<file path="src/rtl/fpcvt_pkg.sv">
// Shared definitions for the 8-bit float sample path: field widths, the
// packed float sample type, and the accumulator FSM state encoding.
package fpcvt_pkg;

  localparam int FP_E_W     = 3;
  localparam int FP_F_W     = 5;
  localparam int LIN_W      = 13;
  localparam int FP_MAG_MAX = 3968;

  typedef struct packed {
    logic              s;
    logic [FP_E_W-1:0] e;
    logic [FP_F_W-1:0] f;
  } fp8_t;

  typedef enum logic {
    ST_ACCUM,
    ST_DONE
  } state_t;

endpackage

</file>
<file path="src/rtl/fp_sample_accum_if.sv">
// Sample-in / frame-total-out handshake bundle for fp_sample_accum.
// master = producer/consumer side, slave = the accumulator.
interface fp_sample_accum_if
  import fpcvt_pkg::*;
#(
  parameter int ACC_W = 16
);
  logic              in_valid;
  logic              in_ready;
  logic              in_s;
  logic [FP_E_W-1:0] in_e;
  logic [FP_F_W-1:0] in_f;
  logic              out_valid;
  logic              out_ready;
  logic [ACC_W-1:0]  out_sum;
  logic              out_ovf;

  modport master (
    output in_valid, in_s, in_e, in_f, out_ready,
    input  in_ready, out_valid, out_sum, out_ovf
  );

  modport slave (
    input  in_valid, in_s, in_e, in_f, out_ready,
    output in_ready, out_valid, out_sum, out_ovf
  );
endinterface

</file>
<file path="src/rtl/fp8_decode.sv">
// Combinational decode of an 8-bit float {s,e,f} to a signed linear value
// (f << e, negated when s is set). Negative zero decodes to 0.
module fp8_decode
  import fpcvt_pkg::*;
(
  input  fp8_t                    fp,
  output logic signed [LIN_W-1:0] val
);
  logic [LIN_W-2:0] mag;

  always_comb begin
    mag = {{(LIN_W-1-FP_F_W){1'b0}}, fp.f} << fp.e;
    val = fp.s ? -$signed({1'b0, mag}) : $signed({1'b0, mag});
  end
endmodule

</file>
<file path="src/rtl/fp_sample_accum.sv">
// Frame accumulator: decodes float samples and sums NUM_SAMPLES of them into
// a held frame total. Define FP_ACCUM_SATURATE_EN to clamp instead of wrap.
//
//   state    | meaning
//   ST_ACCUM | accepting samples, building the running sum
//   ST_DONE  | frame total presented, waiting for out_ready
module fp_sample_accum
  import fpcvt_pkg::*;
#(
  parameter int NUM_SAMPLES = 8,
  parameter int ACC_W       = 16
) (
  input logic               clk,
  input logic               rst_n,
  input logic               clr,
  fp_sample_accum_if.slave  bus
);
  localparam int CNT_W = $clog2(NUM_SAMPLES + 1);

  state_t                   state, state_nxt;
  logic [CNT_W-1:0]         count;
  logic signed [ACC_W-1:0]  acc, acc_nxt, sum_q, val_ext, sum_raw;
  logic signed [LIN_W-1:0]  lin_val;
  logic                     ovf_q, add_ovf, accept, last;
  logic                     in_ready_c, out_valid_c;
  fp8_t                     sample;

  assign sample = {bus.in_s, bus.in_e, bus.in_f};

  fp8_decode u_decode (
    .fp  (sample),
    .val (lin_val)
  );

  // Overflow is only possible when both operands share a sign and the result flips it.
  always_comb begin
    val_ext = ACC_W'(lin_val);
    sum_raw = acc + val_ext;
    add_ovf = (acc[ACC_W-1] == val_ext[ACC_W-1]) && (sum_raw[ACC_W-1] != acc[ACC_W-1]);
`ifdef FP_ACCUM_SATURATE_EN
    if (add_ovf)
      acc_nxt = acc[ACC_W-1] ? {1'b1, {(ACC_W-1){1'b0}}} : {1'b0, {(ACC_W-1){1'b1}}};
    else
      acc_nxt = sum_raw;
`else
    acc_nxt = sum_raw;
`endif
  end

  always_ff @(posedge clk or negedge rst_n) begin
    if (!rst_n) state <= ST_ACCUM;
    else        state <= state_nxt;
  end

  always_comb begin
    state_nxt = state;
    case (state)
      ST_ACCUM: if (accept && last) state_nxt = ST_DONE;
      ST_DONE:  if (clr || bus.out_ready) state_nxt = ST_ACCUM;
      default:  state_nxt = ST_ACCUM;
    endcase
  end

  always_comb begin
    in_ready_c  = (state == ST_ACCUM) && !clr;
    out_valid_c = (state == ST_DONE);
    accept      = in_ready_c && bus.in_valid;
    last        = (count == CNT_W'(NUM_SAMPLES - 1));
  end

  always_ff @(posedge clk or negedge rst_n) begin
    if (!rst_n) begin
      count <= '0;
      acc   <= '0;
      sum_q <= '0;
      ovf_q <= 1'b0;
    end else if (clr || (out_valid_c && bus.out_ready)) begin
      count <= '0;
      acc   <= '0;
      ovf_q <= 1'b0;
    end else if (accept) begin
      count <= count + CNT_W'(1);
      acc   <= acc_nxt;
      ovf_q <= ovf_q | add_ovf;
      if (last) sum_q <= acc_nxt;
    end
  end

  assign bus.in_ready  = in_ready_c;
  assign bus.out_valid = out_valid_c;
  assign bus.out_sum   = sum_q;
  assign bus.out_ovf   = ovf_q;
endmodule
</file>
<file path="src/flat_wrapper.sv">
// flat-port wrapper written by rule: the top's interface ports become plain ports
module fp_sample_accum_flat import fpcvt_pkg::*;
#(
  parameter int NUM_SAMPLES = 8,
  parameter int ACC_W       = 16
)
  (clk, rst_n, clr, bus_in_valid, bus_in_s, bus_in_e, bus_in_f, bus_out_ready, bus_in_ready, bus_out_valid, bus_out_sum, bus_out_ovf);
  fp_sample_accum_if #(.ACC_W(ACC_W)) bus_i ();
  input logic clk;
  input logic rst_n;
  input logic clr;
  input wire logic [$bits(bus_i.in_valid)-1:0] bus_in_valid;
  input wire logic [$bits(bus_i.in_s)-1:0] bus_in_s;
  input wire logic [$bits(bus_i.in_e)-1:0] bus_in_e;
  input wire logic [$bits(bus_i.in_f)-1:0] bus_in_f;
  input wire logic [$bits(bus_i.out_ready)-1:0] bus_out_ready;
  output wire logic [$bits(bus_i.in_ready)-1:0] bus_in_ready;
  output wire logic [$bits(bus_i.out_valid)-1:0] bus_out_valid;
  output wire logic [$bits(bus_i.out_sum)-1:0] bus_out_sum;
  output wire logic [$bits(bus_i.out_ovf)-1:0] bus_out_ovf;
  assign bus_i.in_valid = bus_in_valid;
  assign bus_i.in_s = bus_in_s;
  assign bus_i.in_e = bus_in_e;
  assign bus_i.in_f = bus_in_f;
  assign bus_i.out_ready = bus_out_ready;
  assign bus_in_ready = bus_i.in_ready;
  assign bus_out_valid = bus_i.out_valid;
  assign bus_out_sum = bus_i.out_sum;
  assign bus_out_ovf = bus_i.out_ovf;
  fp_sample_accum #(.NUM_SAMPLES(NUM_SAMPLES), .ACC_W(ACC_W)) u_core (.clk(clk), .rst_n(rst_n), .clr(clr), .bus(bus_i));
endmodule
</file>
<file path="config.mk">
export PLATFORM = ihp-sg13g2
export DESIGN_NAME = fp_sample_accum_flat
export DESIGN_NICKNAME = d
export VERILOG_FILES = /design/src/rtl/fpcvt_pkg.sv /design/src/rtl/fp_sample_accum_if.sv /design/src/rtl/fp8_decode.sv /design/src/rtl/fp_sample_accum.sv /design/src/flat_wrapper.sv
export SDC_FILE = /design/constraint.sdc
export NUM_CORES = 1
export LEC_CHECK = 0
export BUFFER_PORTS_ARGS = -buffer_cell sg13g2_buf_4
export CAP_MARGIN = 0
export CORE_MARGIN = 20
export CORE_UTILIZATION = 30
export CTS_BUF_LIST = sg13g2_buf_4
export DETAILED_ROUTE_END_ITERATION = 6
export MAX_ROUTING_LAYER = Metal4
export PLACE_DENSITY = 0.48
export REMOVE_ABC_BUFFERS = 1
export SLEW_MARGIN = 20
export SYNTH_ARGS = -nofsm -noshare
export SYNTH_HDL_FRONTEND = slang
export SYNTH_SLANG_ARGS = --single-unit
export TNS_END_PERCENT = 5
</file>
<file path="constraint.sdc">
create_clock -name clk -period 3.05 [get_ports clk]
set_input_delay 0.61 -clock clk [delete_from_list [all_inputs] [get_ports clk]]
set_output_delay 0.61 -clock clk [all_outputs]
set_load 0.02 [all_outputs]
</file>
=== Word level (Yosys, flattened, before mapping) ===
Cells that the tools add are included.

* $add $sub $neg: 3
* Eq/ne operators: 3
* Shifts and indexed selects: 1
* Muxes and demuxes: 10
* Bitwise gates (word level): 3
* Reductions and logical operators: 10

{| class="wikitable"
|+ Operator list
! kind !! number
|-
| two-way mux 16 bit || 2
|-
| adder 16 x 13 -> 16 bit || 1
|-
| two-way mux 13 bit || 1
|-
| negation 12 -> 13 bit || 1
|-
| << shifter 5 x 3 -> 12 bit || 1
|-
| two-way mux 4 bit || 2
|-
| logical AND 1 bit || 5
|-
| adder 4 x 1 -> 4 bit (second input constant) || 1
|-
| == test 4 x 3 -> 1 bit (second input constant) || 1
|-
| two-way mux 1 bit || 4
|-
| AND reduction 3 bit || 1
|-
| logical OR 1 bit || 2
|-
| inverter 1 bit || 2
|-
| one-hot mux 1 bit (2 select lines) || 1
|-
| nonzero test 2 bit || 1
|-
| == test 1 bit || 1
|-
| zero test 1 bit || 1
|-
| inequality test 1 bit || 1
|-
| OR 1 bit || 1
|}

* Bits in registers: 38
* Input bits: 14
* Output and inout port bits: 19
* Word-level logic and storage cells: 35

=== Logic depth before layout (Yosys ltp) ===
* Word-level depth: 9
* Gate-level depth with buffers: 18
* Mapped depth without buffers: 13

=== By module ===
A second synthesis with hierarchy kept.

* Cells, all modules: 376
* Area total of the unflattened synthesis: 5272.2 um^2

{| class="wikitable"
|+ By module, submodules not included
! module !! times used !! cells an instance !! area an instance (um^2)
|-
| fp_sample_accum || 1 || 273 || 4176.4
|-
| fp8_decode || 1 || 103 || 1095.8
|}

=== Worst setup path after synthesis ===
OpenSTA, ideal clock, no wires.

* Kind: input port to flip-flop
* Start: input bus_in_e[1]
* End: register u_core.acc[12]
* Setup time: 0.119 ns
* Arrival: 2.671 ns
* Data required time: 2.931 ns
* Setup slack: 0.260 ns
* Cell stages on the path: 14
* Path buffers: 2
* Path through: buf_8 -> buf_16 -> or2_2 -> nor4_1 -> nor2_2 -> a221oi_1 -> a221oi_1 -> or4_1 -> and4_1 -> nor4_2 -> a21oi_2 -> xnor2_1 -> a21o_1 -> a21o_1

* Cells in the longest elaborated chain, start to end: 6

{| class="wikitable"
|+ RTL lines
! item !! line !! source
|-
| start, declared || flat_wrapper.sv:14 || <nowiki>input wire logic [$bits(bus_i.in_e)-1:0] bus_in_e;</nowiki>
|-
| << shifter 5 x 3 -> 12 bit (*) || fp8_decode.sv:12 || <nowiki>mag = {{(LIN_W-1-FP_F_W){1'b0}}, fp.f} << fp.e;</nowiki>
|-
| negation 12 -> 13 bit || fp8_decode.sv:13 || <nowiki>val = fp.s ? -$signed({1'b0, mag}) : $signed({1'b0, mag});</nowiki>
|-
| two-way mux 13 bit (*) || fp8_decode.sv:13 ||
|-
| adder 16 x 13 -> 16 bit (*) || fp_sample_accum.sv:38 || <nowiki>sum_raw = acc + val_ext;</nowiki>
|-
| two-way mux 16 bit (*) || fp_sample_accum.sv:81 || <nowiki>end else if (accept) begin</nowiki>
|-
| two-way mux 16 bit (*) || fp_sample_accum.sv:77 || <nowiki>end else if (clr || (out_valid_c && bus.out_ready)) begin</nowiki>
|-
| end signal, assigned || fp_sample_accum.sv:83 || <nowiki>acc <= acc_nxt;</nowiki>
|-
| end, declared || fp_sample_accum.sv:22 || <nowiki>logic signed [ACC_W-1:0] acc, acc_nxt, sum_q, val_ext, sum_raw;</nowiki>
|}

Every way passes the cells marked *; elsewhere a longest branch is shown, timed or not. The select of a mux whose other input is x is not followed.
A chain may end at the register's enable or synchronous reset.

=== Worst setup path after layout ===
* Start: input bus_in_e[0]
* End: register u_core.acc[12]

Same word-level chain as after synthesis.

==> flow_metrics.py <==
metrics = {
    "global_route": {
        "antenna_found_initial": 0,
        "overflow": 0,
        "grtUsageTotal": 0.0698,
        "grt_pass1_vias": 3356,
        "grt_pass1_wl_um": 20300,
        "grt_max_degree": 9,
    },
    "worst_hold_path": {
        "whs_path_depth": 2,
        "min-delay-start": "u_core.bus.out_sum[12]",
        "hold_path_end": "u_core.bus.out_sum[12]",
        "min_path_type": "reg2reg",
    },
    "job": {
        "maxCapViolCount": 0,
    },
    "yosys": {
        "syn-instance-count": 455,
        "synth_top_area_share": 0.292,
        "synth.cell_area_mm2": 0.00637,
        "ys_seq_area_frac": 0.292,
        "yosysWarnings": 1,
        "netlist_top_cells_area": "dfrbpq_1 29%, o21ai_1 7.5%, nand2_1 6.4%",
        "ys_types": 41,
        "synth_area_leader_cell": "dfrbpq_1",
        "synth_ff_type": "dfrbpq_1",
        "syn_area_per_cell_um2": 14.0,
        "ys_ff_latch": 38,
    },
    "clock_tree": {
        "htree_levels": 3,
        "cts.clk_slew.worst_paths_ns": 0.04,
        "cts_max_path_buffers": 2,
        "cts_hold_buf": 0,
        "clock_sinks": 38,
        "ctsResizeCount": 0,
        "post-cts-setup-buffers": 0,
        "clock_latency_ns": 0.23,
        "tritoncts.num_buffers": 9,
        "cts_tree": "done",
        "root_buffer": "buf_4",
    },
    "routing": {
        "drt-initial-drc-count": 127,
        "via_per_inst": 6.41,
        "dr_total_vias": 3284,
        "ant_nets": 0,
        "drc": 0,
        "firstDrtPassIters": 6,
        "wl_per_cell_um": 24.3,
        "drt_wl_total_um": 12400,
    },
    "placement": {
        "routabilityCongestion": 0.588,
        "dp_cells": 501,
        "hpwl_um": 10100,
        "placed_cell_area_mm2": 0.00658,
        "port_buffers": 32,
    },
    "final_layout": {
        "layout.nets": 526,
        "regArea_mm2": 0.00186,
        "design_area_mm2": 0.00672,
        "multi_input_area_mm2": 0.00376,
        "final_cell_count_no_fill": 512,
        "drive_above_1_share": 0.127,
        "fillers": 1391,
        "syn_to_final_growth_pct": 5.47,
        "antennaDiodeCount": 0,
    },
    "sta": {
        "slew_headroom": 0.867,
        "finClkSkew_ns": 0.00590,
        "fin_crit_sh": 0.909,
        "maxSlewViolCount": 0,
        "fmax_mhz": 361,
        "setup_viol": 0,
        "fin_crit_ns": 2.77,
        "worstMarginPinSlew_ns": 0.334,
        "drv_fanout": 0,
        "finalHoldViolations": 0,
        "fin_tns_setup_ns": 0,
        "grt_setup_unrepaired": "false",
    },
    "pwr": {
        "p_leak_nw": 873,
        "peakVddDrop_mv": 3.62,
        "power_density_mw_per_mm2": 209,
    },
    "critical_path": {
        "worst_ep_arrival_time_ns": 2.89,
        "crit_required_ns": 3.17,
        "reg2reg_depth": 13,
        "reg2reg_slack_ns": 0.56,
        "r2r-start": "u_core.acc[0]",
        "r2r-end": "u_core.acc[12]",
        "crit_path_start_kind": "primary input",
        "critical_path.endpoint_type": "register",
        "critPathMaxFanout": 8,
        "worst-setup-path-type": "in2reg",
    },
    "floorplan": {
        "die_y_um": 186,
        "n_tap_cell": 0,
        "ioPinCount": 33,
        "row_count": 37,
        "dieArea_mm2": 0.0345,
        "start_util": 0.313,
        "core_area_mm2": 0.0203,
        "die_w_um": 186,
    },
    "status": {
        "status": "completed",
    },
}
-- how the worst max path moves through the flow --
stage | start | endpoint | slack [ns] | cells after the start
2_1_floorplan | bus_in_e[0] | u_core.acc[14] | 0.36 | 13
3_3_place_gp | bus_in_e[1] | u_core.bus.out_sum[9] | 0.06 | 15
3_5_place_dp | bus_in_e[1] | u_core.bus.out_sum[9] | 0.02 | 15
4_1_cts | bus_in_e[1] | u_core.bus.out_sum[9] | 0.27 | 15
5_1_grt | bus_in_e[0] | u_core.acc[12] | 0.05 | 16
6_report | bus_in_e[0] | u_core.acc[12] | 0.28 | 14
-- critical path: stages --
cell and delay, ns:
buf_4 0.10, mux2_2 0.21, a22oi_1 0.20, and2_1 0.19, nand4_1 0.24, mux2_1 0.20
and4_2 0.20, nor2b_1 0.12, and4_2 0.20, nor4_2 0.07, a21oi_2 0.13, xnor2_1 0.18
a21o_1 0.15, a21o_1 0.10
-- placed cells by master (no fill, tap or decap), types with 2 or more instances in the layout --
master / netlist / layout
a21o_1: 20 / 20
a21oi_1: 20 / 20
a21oi_2: 2 / 2
a221oi_1: 11 / 11
a22oi_1: 13 / 13
and2_1: 15 / 15
and3_1: 5 / 5
and4_1: 2 / 2
and4_2: 2 / 2
buf_1: 12 / 47
buf_4: 3 / 41
dfrbpq_1: 38 / 38
inv_1: 21 / 23
mux2_1: 6 / 6
mux2_2: 7 / 7
nand2_1: 56 / 56
nand2_2: 3 / 3
nand2b_1: 3 / 3
nand3_1: 22 / 22
nand3b_1: 2 / 2
nand4_1: 6 / 6
nor2_1: 32 / 32
nor2b_1: 9 / 9
nor3_1: 11 / 11
nor4_1: 10 / 10
o21ai_1: 53 / 53
or2_1: 4 / 4
or2_2: 2 / 2
or3_2: 2 / 2
or4_1: 2 / 2
xnor2_1: 23 / 23
xor2_1: 12 / 12
-- where the power goes --
group / switching [mW] / internal, mW
Combinational: 0.234 / 0.186
Sequential: 0.0343 / 0.727
Clock: 0.116 / 0.110
-- flip-flops by register name, summed over array words and instances, names as in the netlist --
signal	flops
u_core.bus.out_valid	1
u_core.bus.out_ovf	1
u_core.bus.out_sum	16
u_core.acc	16
u_core.count	4
-- stage by stage --
step                      power, mW  hold slack, ns  setup WS (ns)   util
after floorplan                1.07           0.269          0.357      -
after global routing           1.49           0.302         0.0479  0.330
final                          1.41           0.285          0.276  0.330
after CTS                      1.42           0.291          0.269  0.330
after detailed placement       1.19           0.278         0.0215  0.323
after global placement         1.18           0.274         0.0557  0.323
-- Yosys cell counts (all sizes together) (12+ instances only) --
library cell and number:
nor2 33, a21o 20, and2 15, xnor2 23, nand3 22, a21oi 22, inv 22, xor2 12
a22oi 13, mux2 13, buf 35, nand2 59, dfrbpq 38, o21ai 53
-- layer usage --
metal   up-vias  wire [um]  share of wire  track usage
Metal1     1735          -              -            -
Metal4        0         87         0.0070            0
Metal2     1521       6360           0.51        0.119
Metal5        -          0              0            -
Metal3       28       5990           0.48       0.0854
-- final cells by class --
type,instances,share of cell area
Multi-Input combinational cell,360,0.559
Sequential cell,38,0.277
Inverter,22,0.0181
Clock inverter,2,0.00162
Timing Repair Buffer,81,0.125
Clock buffer,9,0.0194
-- cell families after synthesis --
| kind of cell | count (synthesis) | synth area share |
|---|---|---|
| flops | 38 | 0.292 |
| compound gates | 119 | 0.196 |
| xor+xnor | 35 | 0.0798 |
| mux | 14 | 0.0450 |
| simple gates | 192 | 0.269 |
| buf+inv | 57 | 0.118 |
(Power assumes the default switching activity.)
